<file path="src/rtl/pipelined_mask_shifter.sv">
// pipelined_mask_shifter: two-stage barrel shifter built around a thermometer keep-mask.
// Supported ops: logical left, logical right, arithmetic right and rotate right of a
// WIDTH-bit word.
//   Stage 1 rotates the operand and decodes the keep-mask, the fill word and the carry.
//   Stage 2 merges the rotated word with the fill and registers the results.
// Ports:
//   clk, rst_n                 clock; asynchronous active-low reset
//   in_valid/in_ready          operand handshake; in_ready depends combinationally on out_ready
//   in_data, in_amt, in_op     operand, shift amount 0..WIDTH-1, op (00 SLL, 01 SRL, 10 SRA, 11 ROR)
//   out_valid/out_ready        result handshake
//   out_data, out_mask         shifted word; keep-mask used to build it
//   out_carry, out_zero        last bit shifted out; result-is-zero flag
module pipelined_mask_shifter #(
   parameter  int unsigned WIDTH = 32,
   localparam int unsigned SHW   = $clog2(WIDTH)
) (
   input  logic             clk,
   input  logic             rst_n,
   input  logic             in_valid,
   output logic             in_ready,
   input  logic [WIDTH-1:0] in_data,
   input  logic [SHW-1:0]   in_amt,
   input  logic [1:0]       in_op,
   output logic             out_valid,
   input  logic             out_ready,
   output logic [WIDTH-1:0] out_data,
   output logic [WIDTH-1:0] out_mask,
   output logic             out_carry,
   output logic             out_zero
);

   localparam logic [1:0] OP_SLL = 2'b00;
   localparam logic [1:0] OP_SRL = 2'b01;
   localparam logic [1:0] OP_SRA = 2'b10;

   logic               s1_valid;
   logic               s2_valid;
   logic               s1_load;
   logic               s2_load;
   logic [WIDTH-1:0]   s1_rot;
   logic [WIDTH-1:0]   s1_mask;
   logic [WIDTH-1:0]   s1_fill;
   logic               s1_carry;

   logic [2*WIDTH-1:0] dbl_l_c;
   logic [2*WIDTH-1:0] dbl_r_c;
   logic [SHW-1:0]     up_idx_c;
   logic [SHW-1:0]     dn_idx_c;
   logic [WIDTH-1:0]   rot_c;
   logic [WIDTH-1:0]   mask_c;
   logic [WIDTH-1:0]   fill_c;
   logic               carry_c;
   logic [WIDTH-1:0]   merged_c;

   // Flow control: each stage may load when it is empty or its successor drains.
   assign s2_load   = !s2_valid || out_ready;
   assign s1_load   = !s1_valid || s2_load;
   assign in_ready  = s1_load;
   assign out_valid = s2_valid;

   // Stage 1 decode: rotate, thermometer mask, sign fill, shifted-out bit.
   always_comb begin
      // Rotation is a shift of the doubled word. The left-rotate result sits in the upper half.
      dbl_l_c  = {in_data, in_data} << in_amt;
      dbl_r_c  = {in_data, in_data} >> in_amt;
      // WIDTH is a power of two, so these wrap to WIDTH-amt and amt-1.
      up_idx_c = SHW'(0) - in_amt;
      dn_idx_c = in_amt - SHW'(1);
      rot_c    = dbl_r_c[WIDTH-1:0];
      mask_c   = {WIDTH{1'b1}};
      fill_c   = '0;
      carry_c  = 1'b0;
      case (in_op)
         OP_SLL: begin
            rot_c  = dbl_l_c[2*WIDTH-1:WIDTH];
            mask_c = {WIDTH{1'b1}} << in_amt;
            if (in_amt != '0) carry_c = in_data[up_idx_c];
         end
         OP_SRL: begin
            mask_c = {WIDTH{1'b1}} >> in_amt;
            if (in_amt != '0) carry_c = in_data[dn_idx_c];
         end
         OP_SRA: begin
            mask_c = {WIDTH{1'b1}} >> in_amt;
            fill_c = {WIDTH{in_data[WIDTH-1]}};
            if (in_amt != '0) carry_c = in_data[dn_idx_c];
         end
         default: begin
            if (in_amt != '0) carry_c = in_data[dn_idx_c];
         end
      endcase
   end

   // Stage 2 merge: kept bits come from the rotated word, the rest from the fill.
   always_comb begin
      merged_c = (s1_rot & s1_mask) | (s1_fill & ~s1_mask);
   end

   // Stage 1 registers.
   always_ff @(posedge clk or negedge rst_n) begin
      if (!rst_n) begin
         s1_valid <= 1'b0;
         s1_rot   <= '0;
         s1_mask  <= '0;
         s1_fill  <= '0;
         s1_carry <= 1'b0;
      end else if (s1_load) begin
         s1_valid <= in_valid;
         if (in_valid) begin
            s1_rot   <= rot_c;
            s1_mask  <= mask_c;
            s1_fill  <= fill_c;
            s1_carry <= carry_c;
         end
      end
   end

   // Stage 2 / output registers.
   always_ff @(posedge clk or negedge rst_n) begin
      if (!rst_n) begin
         s2_valid  <= 1'b0;
         out_data  <= '0;
         out_mask  <= '0;
         out_carry <= 1'b0;
         out_zero  <= 1'b0;
      end else if (s2_load) begin
         s2_valid  <= s1_valid;
         out_data  <= merged_c;
         out_mask  <= s1_mask;
         out_carry <= s1_carry;
         out_zero  <= (merged_c == '0);
      end
   end

endmodule

</file>
<file path="config.mk">
export PLATFORM = ihp-sg13g2
export DESIGN_NAME = pipelined_mask_shifter
export DESIGN_NICKNAME = d
export VERILOG_FILES = /design/src/rtl/pipelined_mask_shifter.sv
export SDC_FILE = /design/constraint.sdc
export NUM_CORES = 1
export LEC_CHECK = 0
export BUFFER_PORTS_ARGS = -buffer_cell sg13g2_buf_4
export CORE_ASPECT_RATIO = 0.7
export CORE_UTILIZATION = 45
export DETAILED_ROUTE_END_ITERATION = 8
export GPL_TIMING_DRIVEN = 0
export PLACE_DENSITY = 0.65
export RECOVER_POWER = 50
export SLEW_MARGIN = 20
export SYNTH_ARGS = -nofsm -noshare
export SYNTH_HDL_FRONTEND = slang
export SYNTH_SLANG_ARGS = --single-unit
</file>
<file path="constraint.sdc">
create_clock -name clk -period 3.9 [get_ports clk]
set_clock_uncertainty 0.1 [all_clocks]
set_input_delay 0.39 -clock clk [delete_from_list [all_inputs] [get_ports clk]]
set_output_delay 0.39 -clock clk [all_outputs]
set_load 0.01 [all_outputs]
</file>
==> impl_results.md, run 1 <==
- Clock root buffer: buf_8
- Wire length on Metal4: 5.13 mm
- Area fraction in and, or, nand and nor cells after synthesis: 16.4%
- Clock-pin slew on the worst setup and hold paths: 0.02 ns
- Drt pass-1 iters: 7
- Worst Setup Start Kind: input port
- Die outline height: 218 um
- Violations in the final reports: fanout limit
- Share of post-route cells with drive strength above 1: 12.6%
- Drt wl/cell: 45.8 um
- Kind of critical path: input port to register
- Hold bufs inserted after CTS: 0
- Worst Setup Slack, final: 0.519 ns
- Post-DRT Antenna Nets: 0
- Crit path max-delay cell type: buf_1
- Path category of the worst min-delay check: input port to register
- Compound-Gate Fraction of Synth Area: 15.8%
- Worst reg-to-reg path cell count: 12
- Non-filler instance count after layout: 1637
- Final critical-path share of the clock period: 86.7%
- Worst relative slew slack: 80.6%
- Dominant combinational cell family by area after synthesis: multiplexers
- Number of H-tree levels: 5
- Layout overhead on the synthesized area: 16.4%
- Highest cell delay on the worst timing path: 0.31 ns
- Count of input and output buffers: 72
- Distinct cell type count of the synthesized netlist: 34
- DIE AREA: 64700 um^2
- Horizontal extent of the die: 297 um
- Number of max-fanout violations in the final report: 1
- Setup Slack @ Placement: 0.295 ns
- Post-Syn Instances: 1371
- Cell family contributing the most delay on the critical path: buffers and inverters
- Routed vias/inst: 7.78
- Antenna violations before repair: 0
- Required time at the endpoint of the critical path: 4.05 ns
- Wire length of the first global-routing pass: 106 mm
- Tightest Pin Transition: 0.487 ns
- Global router's overall resource usage: 14.9%
- Number of tap instances: 0
- XOR/XNOR share of the synthesized area: 0.202%
- DR vias: 12700
- Final count of pins violating max slew: 0
- Syn_area_per_cell: 15.7 um^2
- Share of cell area taken by muxes after synthesis: 26.8%
- Nets@finish: 1676
- Clock Sink Count: 134
- Post-detail-place hpwl: 62.6 mm
- Setup TNS: 0 ns
- DRC violation count after routing: 0
- Combined buffer and inverter count along the critical path: 12
- Final setup violating endpoints: 0
- Number of synthesized register bits: 134
- Sequential element share of the synthesized area: 30.4%
- Final critical path time including I/O delays and setup: 3.38 ns
- Synthesis Warnings: 1
- Number of post-CTS setup repair buffers: 0
- Number of clock buffers inserted by TritonCTS: 49
- Worst hold margin: 0.0936 ns
- P per Cell Area: 215 nW/um^2
- Clock latency at the later pin of the worst-skew pair: 0.37 ns
- Metal3 wire length: 38.5 mm
- Commonest non-fill, non-tap cell in the layout: buf_1
- Result of the run: finished, violations left
- Diodes inserted: 0
- Maximum number of pins on one net before global-route repair: 17
- I/O pin cnt: 111
- Cell-by-cell trace of the critical path: buf_16 -> buf_1 -> buf_8 -> buf_1 -> buf_8 -> buf_1 -> buf_4 -> buf_1 -> buf_8 -> buf_1 -> buf_2 -> buf_1 -> nand2_1 -> a21oi_1 -> o21ai_1 -> mux2_1
- Nets in the synthesized netlist: 1414
- Row Count: 48
- Aggregate routed wire length: 74.9 mm
- Inst Count DP: 1582
- Dominant cell type by count on the critical path: buf_1
- Placeable core area: 47400 um^2
- Metal2 layer wirelength in the final routing: 27.3 mm
- TritonCTS clock tree: built
- Maximum clock frequency: 0.296 GHz
- Stages on the worst setup path: 16
- Area of the mapped netlist: 21600 um^2
- Max Buffers Root-to-Sink: 3
- Final estimated routing congestion in global placement: 0.595
- Final Hold Viols: 0
- Peak supply drop: 3520 uV
- Crit-path max FO: 8
- RSZ-0062 raised after global routing: false
- Category of the worst setup path capture point: register
- Highest-count cells in the layout ignoring fill and taps: buf_1, mux2_1, o21ai_1
- Count of fill cells added during filler insertion: 2652
- Starting Density: 45.5%
- Vias in the first global route: 12900
- Leak: 1570 nW
- Number of violations reported at the end of detailed-routing iteration 0: 1247
- Count of maximum capacitance violations: 0
- Hold Path Stages: 2
- GRT Residual Overflow: 0
- Arrival time at the worst endpoint: 3.53 ns
- Gates resized, CTS repair: 0
path summary, 6_finish.rpt:
path                               from           end  slack (ns)
min in group asynchronous         rst_n    s1_rot[31]        0.41
max                           in_amt[3]   s1_mask[13]        0.52
min reg2reg                out_data[20]  out_data[20]        0.18
min                            in_valid      s1_valid        0.09
max in group asynchronous         rst_n    s1_mask[0]        2.83
max reg2reg                   out_valid     s1_rot[5]        1.80
state kept, by name (all words and copies together) (netlist names):
register,cells
s1_fill,1
out_carry,1
out_zero,1
s1_rot,32
s1_mask,32
out_data,32
out_mask,32
s1_carry,1
out_valid,1
s1_valid,1
metal layers:
layer   global-route usage (%)  part of all wire (%)  vias up
Metal5                    2.07                   5.3        -
Metal4                   0.814                   6.8      226
Metal3                    28.4                    51      952
Metal2                    27.8                    36     5951
Metal1                       -                     -     5603
synthesized netlist by cell type:
| cell | number | area share (%) |
|---|---|---|
| a22oi_1 | 38 | 1.9 |
| mux4_1 | 56 | 9.9 |
| nand3b_1 | 2 | 0.12 |
| mux2_1 | 199 | 17 |
| a21o_1 | 27 | 1.6 |
| a221oi_1 | 36 | 2.4 |
| and4_1 | 2 | 0.13 |
| mux2_2 | 2 | 0.19 |
| xnor2_1 | 1 | 0.067 |
| and2_1 | 20 | 0.84 |
| nor2_1 | 99 | 3.3 |
| nand3_1 | 16 | 0.67 |
| buf_1 | 78 | 2.6 |
| nor3_1 | 22 | 0.93 |
| a21oi_1 | 85 | 3.6 |
| nand2_2 | 3 | 0.15 |
| nand2_1 | 128 | 4.3 |
| inv_1 | 28 | 0.71 |
| buf_8 | 18 | 2.0 |
| xor2_1 | 2 | 0.13 |
| nand2b_1 | 38 | 1.6 |
| nor2_2 | 4 | 0.20 |
| nor4_1 | 19 | 0.96 |
| nor2b_1 | 38 | 1.6 |
| inv_2 | 4 | 0.13 |
| or3_1 | 1 | 0.059 |
| o21ai_1 | 150 | 6.3 |
| nand4_1 | 16 | 0.81 |
| buf_2 | 55 | 2.3 |
| buf_16 | 2 | 0.42 |
| and3_1 | 1 | 0.059 |
| dfrbpq_1 | 134 | 30 |
| or2_1 | 14 | 0.59 |
| buf_4 | 33 | 2.2 |
where the power goes:
part	switching (W)	internal (W)
clock	0.000514	0.00122
sequential	0.000117	0.00219
combinational	0.000758	0.000596
cell families (layout without fill, tap and decap cells):
| logic type | count (synthesis) | after routing |
|---|---|---|
| flops | 134 | 134 |
| buf+inv | 218 | 484 |
| mux | 257 | 257 |
| xor+xnor | 3 | 3 |
| compound gates | 336 | 336 |
| simple gates | 423 | 423 |
final cells by class:
type	count	area, um^2	share of cell area (%)
Buffer	186	2060	8.20
Clock buffer	49	1500	5.99
Clock inverter	6	32.7	0.130
Inverter	32	181	0.723
Multi-Input combinational cell	1019	12800	50.9
Sequential cell	134	6560	26.2
Timing Repair Buffer	211	2000	7.95
through the flow:
step / util (%) / power [W] / area [um^2]
after CTS: 53.1 / 0.00538 / 25200
final: 53.0 / 0.00540 / 25100
after floorplan: - / 0.00305 / 21600
after global placement: 47.7 / 0.00359 / 22600
after detailed placement: 49.9 / 0.00365 / 23600
after global routing: 53.0 / 0.00554 / 25100
No activity file was read; power rests on OpenSTA's default activity.
==> inputs of run 2 (changes only) <==
--- a/config.mk
+++ b/config.mk
@@ -10,5 +10,4 @@
 export CORE_UTILIZATION = 45
 export DETAILED_ROUTE_END_ITERATION = 8
-export GPL_TIMING_DRIVEN = 0
 export PLACE_DENSITY = 0.65
 export RECOVER_POWER = 50
==> constraint.sdc (replaced) <==
create_clock -name clk -period 3.9 [get_ports clk]
set_clock_uncertainty 0.1 [all_clocks]
set_input_delay 0.195 -clock clk [delete_from_list [all_inputs] [get_ports clk]]
set_output_delay 0.195 -clock clk [all_outputs]
set_load 0.01 [all_outputs]
==> impl_results.md, run 2 (synthesis results as in run 1) <==
- Launch instance of the worst min-delay path: out_ready
- Number of clock buffers inserted by TritonCTS: 49
- Commonest non-fill, non-tap cell in the layout: buf_1
- Count of input and output buffers: 110
- Aggregate routed wire length: 60.5 mm
- Nets@finish: 1575
- Die outline height: 218 um
- Non-filler instance count after layout: 1536
- Global router's overall resource usage: 12.0%
- TritonCTS clock tree: built
- Clock latency at the later pin of the worst-skew pair: 0.37 ns
- Routed vias/inst: 7.33
- Placeable core area: 47400 um^2
- Violations in the final reports: fanout limit
- Layout overhead on the synthesized area: 10.6%
- Number of violations reported at the end of detailed-routing iteration 0: 846
- Peak supply drop: 7820 uV
- RSZ-0062 raised after global routing: false
- Kind of critical path: input port to register
- Tightest Pin Transition: 0.536 ns
- Maximum number of pins on one net before global-route repair: 17
- Final critical path time including I/O delays and setup: 2.04 ns
- DIE AREA: 64700 um^2
- DR vias: 11300
- Count of fill cells added during filler insertion: 2773
- Row Count: 48
- Clock-pin slew on the worst setup and hold paths: 0.03 ns
- Share of post-route cells with drive strength above 1: 6.71%
- Final setup violating endpoints: 0
- Horizontal extent of the die: 297 um
- Inst Count DP: 1476
- Worst Setup Start Kind: input port
- Wire length of the first global-routing pass: 89.2 mm
- Worst hold margin: 0.0719 ns
- P per Cell Area: 219 nW/um^2
- Diodes inserted: 0
- Startpoint of the most critical setup path: in_op[0]
- Vias in the first global route: 11700
- Antenna violations before repair: 0
- Start of the worst register-to-register path: out_valid
- Result of the run: finished, violations left
- Drt pass-1 iters: 5
- Setup TNS: 0 ns
- Leak: 1610 nW
- Highest-count cells in the layout ignoring fill and taps: buf_1, mux2_1, o21ai_1
- Category of the worst setup path capture point: register
- I/O pin cnt: 111
- Number of max-fanout violations in the final report: 1
- Post-DRT Antenna Nets: 0
- Metal3 wire length: 31.4 mm
- Drt wl/cell: 39.4 um
- Number of post-CTS setup repair buffers: 0
- Fraction of the core area covered by cells at the end of the flow: 50.3%
- Final critical-path share of the clock period: 52.3%
- Starting Density: 45.5%
- Max Buffers Root-to-Sink: 3
- Required time at the endpoint of the critical path: 4.02 ns
- Final estimated routing congestion in global placement: 0.587
- Arrival time at the worst endpoint: 2.16 ns
- Clock Sink Count: 134
- Clock root buffer: buf_8
- Final Hold Viols: 0
- Count of maximum capacitance violations: 0
- Hold Path Stages: 3
- Wire length on Metal4: 2.19 mm
- Worst reg-to-reg path cell count: 9
- Number of tap instances: 0
- GRT Residual Overflow: 0
- Gates resized, CTS repair: 0
- Path category of the worst min-delay check: input port to register
- DRC violation count after routing: 0
- Number of H-tree levels: 5
- Metal2 layer wirelength in the final routing: 26.2 mm
- Crit-path max FO: 8
- Final count of pins violating max slew: 0
- Worst relative slew slack: 78.6%
- Post-detail-place hpwl: 49.4 mm
- Maximum clock frequency: 0.491 GHz
==> run 2: path summary, 6_finish.rpt <==
path	endpoint	slack, ns
setup / recovery	s1_rot[15]	1.86
hold / removal	out_valid	0.07
setup reg to reg	s1_rot[11]	2.02
hold reg to reg	out_data[28]	0.18
max in group asynchronous	s1_mask[19]	2.13
min in group asynchronous	out_mask[31]	0.42
==> run 2: metal layers <==
metal	global-route usage (%)	up-vias	share of wire [%]
Metal3	22.8	432	52
Metal2	24.7	5404	43
Metal1	-	5384	-
Metal5	0.422	-	1.4
Metal4	0.187	38	3.6
==> run 2: report_power, final <==
group	internal (W)	total (W)	switching [W]
combinational	0.000517	0.00113	0.000613
sequential	0.00219	0.00236	0.000170
clock	0.00122	0.00174	0.000518
total	0.00393	0.00523	0.00130
==> run 2: what timing repair did <==
action	in CTS	in global routing
hold endpoints to repair	8	0
hold buffers	5	0
setup endpoints to repair	0	0
==> run 2: final cells by class <==
cell class              count  area [um^2]  share of cell area [%]
multi-input cells        1019        12800                    53.5
flip-flops and latches    134         6560                    27.5
repair buffers            296         2800                    11.8
clock buffers              49         1500                    6.31
inverters                  32          181                   0.761
clock inverters             6         32.7                   0.137
==> run 2: worst max-delay path, stage by stage <==
cell and delay, ns:
dlygate4sd3_1 0.36, buf_4 0.10, nor2_1 0.42, nor2_1 0.38, nand2_1 0.22, buf_1 0.20
nand2b_1 0.11, o21ai_1 0.05, nor4_1 0.12
==> run 2: through the flow <==
step	power (W)	instance area, um^2	setup WS [ns]
2_1_floorplan	0.00305	21600	2.49
3_3_place_gp	0.00352	22400	1.61
3_5_place_dp	0.00354	22400	1.55
4_1_cts	0.00528	24000	1.94
5_1_grt	0.00540	23900	1.76
6_report	0.00523	23900	1.86
==> inputs of run 3 (changes only) <==
clock period = 1.9 ns   (was 3.9 ns; I/O delays follow)
==> impl_results.md, run 3 (synthesis results as in run 1) <==
- Placeable core area: 47400 um^2
- Crit-path max FO: 8
- Arrival time at the worst endpoint: 1.77 ns
- Number of post-CTS setup repair buffers: 0
- I/O pin cnt: 111
- Count of maximum capacitance violations: 0
- Global routing Metal3 resource utilization: 22.4%
- Launch instance of the worst min-delay path: out_ready
- Final instance area: 24500 um^2
- Gates resized, CTS repair: 0
- Final critical path time including I/O delays and setup: 1.66 ns
- Worst Setup Start Kind: register
- DRC violation count after routing: 0
- Nets@finish: 1630
- Max Buffers Root-to-Sink: 3
- Clock Sink Count: 134
- Diodes inserted: 0
- Required time at the endpoint of the critical path: 2.01 ns
- Hold Path Stages: 5
- Global router's overall resource usage: 12.1%
- Number of H-tree levels: 5
- Category of the worst setup path capture point: register
- TritonCTS clock tree: built
- Worst reg-to-reg path cell count: 9
- Kind of critical path: register to register
- Peak supply drop: 7920 uV
- Number of tap instances: 0
- RSZ-0062 raised after global routing: false
- Inst Count DP: 1531
- Cell-by-cell trace of the critical path: nand3b_1 -> nand2_1 -> nor2_1 -> buf_1 -> nand2_1 -> buf_1 -> nand2b_1 -> o21ai_1 -> nor4_1
- Worst relative slew slack: 83.9%
- Final setup violating endpoints: 0
- Tightest Pin Transition: 0.403 ns
- Clock-pin slew on the worst setup and hold paths: 0.03 ns
- Horizontal extent of the die: 297 um
- Clock root buffer: buf_8
- Endpoint of the worst register-to-register path: s1_rot[19]
- Leak: 1580 nW
- Post-detail-place hpwl: 50.3 mm
- Layer with the highest usage: Metal2
- Crit path max-delay cell type: nand2_1
- Count of input and output buffers: 110
- Metal2 routing resource usage after global routing: 25.2%
- Total power after layout: 0.0108 W
- Combined buffer and inverter count along the critical path: 2
- Non-filler instance count after layout: 1591
- DR vias: 11500
- GRT Residual Overflow: 0
- Capture endpoint of the worst hold path: out_data[25]
- Post-Place Cell Area: 23100 um^2
- Final estimated routing congestion in global placement: 0.580
- Share of post-route cells with drive strength above 1: 9.43%
- P per Cell Area: 440 nW/um^2
- Start of the worst register-to-register path: s1_valid
- Routed vias/inst: 7.20
- Row Count: 48
- Final Hold Viols: 0
- Layout overhead on the synthesized area: 13.5%
- Number of max-fanout violations in the final report: 1
- Metal4 Resource Use GR: 0.107%
- Number of clock buffers inserted by TritonCTS: 49
- DIE AREA: 64700 um^2
- Vias in the first global route: 11700
- Antenna violations before repair: 0
- Clock latency at the later pin of the worst-skew pair: 0.37 ns
- Maximum clock frequency: 0.602 GHz
- Die outline height: 218 um
- Startpoint of the most critical setup path: s1_valid
- Starting Density: 45.5%
- Maximum number of pins on one net before global-route repair: 17
- Final count of pins violating max slew: 0
- Aggregate routed wire length: 60.9 mm
- Fraction of the core area covered by cells at the end of the flow: 51.7%
- Register-to-register setup slack: 0.24 ns
- Wire length of the first global-routing pass: 89.6 mm
- Post-DRT Antenna Nets: 0
- Number of violations reported at the end of detailed-routing iteration 0: 894
- Highest-count cells in the layout ignoring fill and taps: buf_1, mux2_1, o21ai_1
- Violations in the final reports: fanout limit
- Commonest non-fill, non-tap cell in the layout: buf_1
- Highest cell delay on the worst timing path: 0.20 ns
- Result of the run: finished, violations left
- Setup TNS: 0 ns
- Path category of the worst min-delay check: input port to register
- Final critical-path share of the clock period: 87.5%
- Cell family contributing the most delay on the critical path: simple AND/OR/NAND/NOR gates
- Drt pass-1 iters: 5
- Drt wl/cell: 38.3 um
## run 3: what timing repair did
action / in CTS / in global routing
endpoints found under the setup margin: 0 / 0
hold buffers: 5 / 0
endpoints found under the hold margin: 7 / 0
## run 3: power by group
| part | total [W] | switching [W] | internal (W) |
|---|---|---|---|
| Clock | 0.00356 | 0.00105 | 0.00250 |
| Combinational | 0.00238 | 0.00127 | 0.00110 |
| Sequential | 0.00484 | 0.000345 | 0.00450 |
| Total | 0.0108 | 0.00267 | 0.00810 |
## run 3: layout make-up
class / count / area [um^2]
clock inverters: 6 / 32.7
flip-flops and latches: 134 / 6560
clock buffers: 49 / 1500
fillers: 2724 / 22900
repair buffers: 351 / 3440
multi-input cells: 1019 / 12800
inverters: 32 / 181
## run 3: routing by layer
layer   routed length (um)  vias up
Metal5                1210        -
Metal4                2210       55
Metal3               31100      399
Metal2               26400     5499
Metal1                   -     5501
## run 3: worst max path at each step
| stage | end | slack [ns] | cells after the start |
|---|---|---|---|
| after floorplan | s1_rot[28] | 0.59 | 9 |
| after global placement | s1_carry | 0.18 | 11 |
| after detailed placement | s1_rot[23] | 0.15 | 11 |
| after CTS | s1_carry | 0.27 | 7 |
| after global routing | s1_rot[19] | 0.1 | 9 |
| final | s1_rot[19] | 0.24 | 9 |
## run 3: through the flow
step | setup WS (ns) | hold slack (ns)
floorplan | 0.595 | 0.0918
global placement | 0.181 | 0.166
CTS | 0.270 | 0.00485
detailed placement | 0.153 | 0.169
finish | 0.238 | 0.0162
global route | 0.0958 | 0.0187
## run 3: tightest hold or removal path, cell delays in order
cell	delay, ns
buf_4	0.07
nor2b_1	0.08
buf_8	0.11
nand2_1	0.04
o21ai_1	0.04
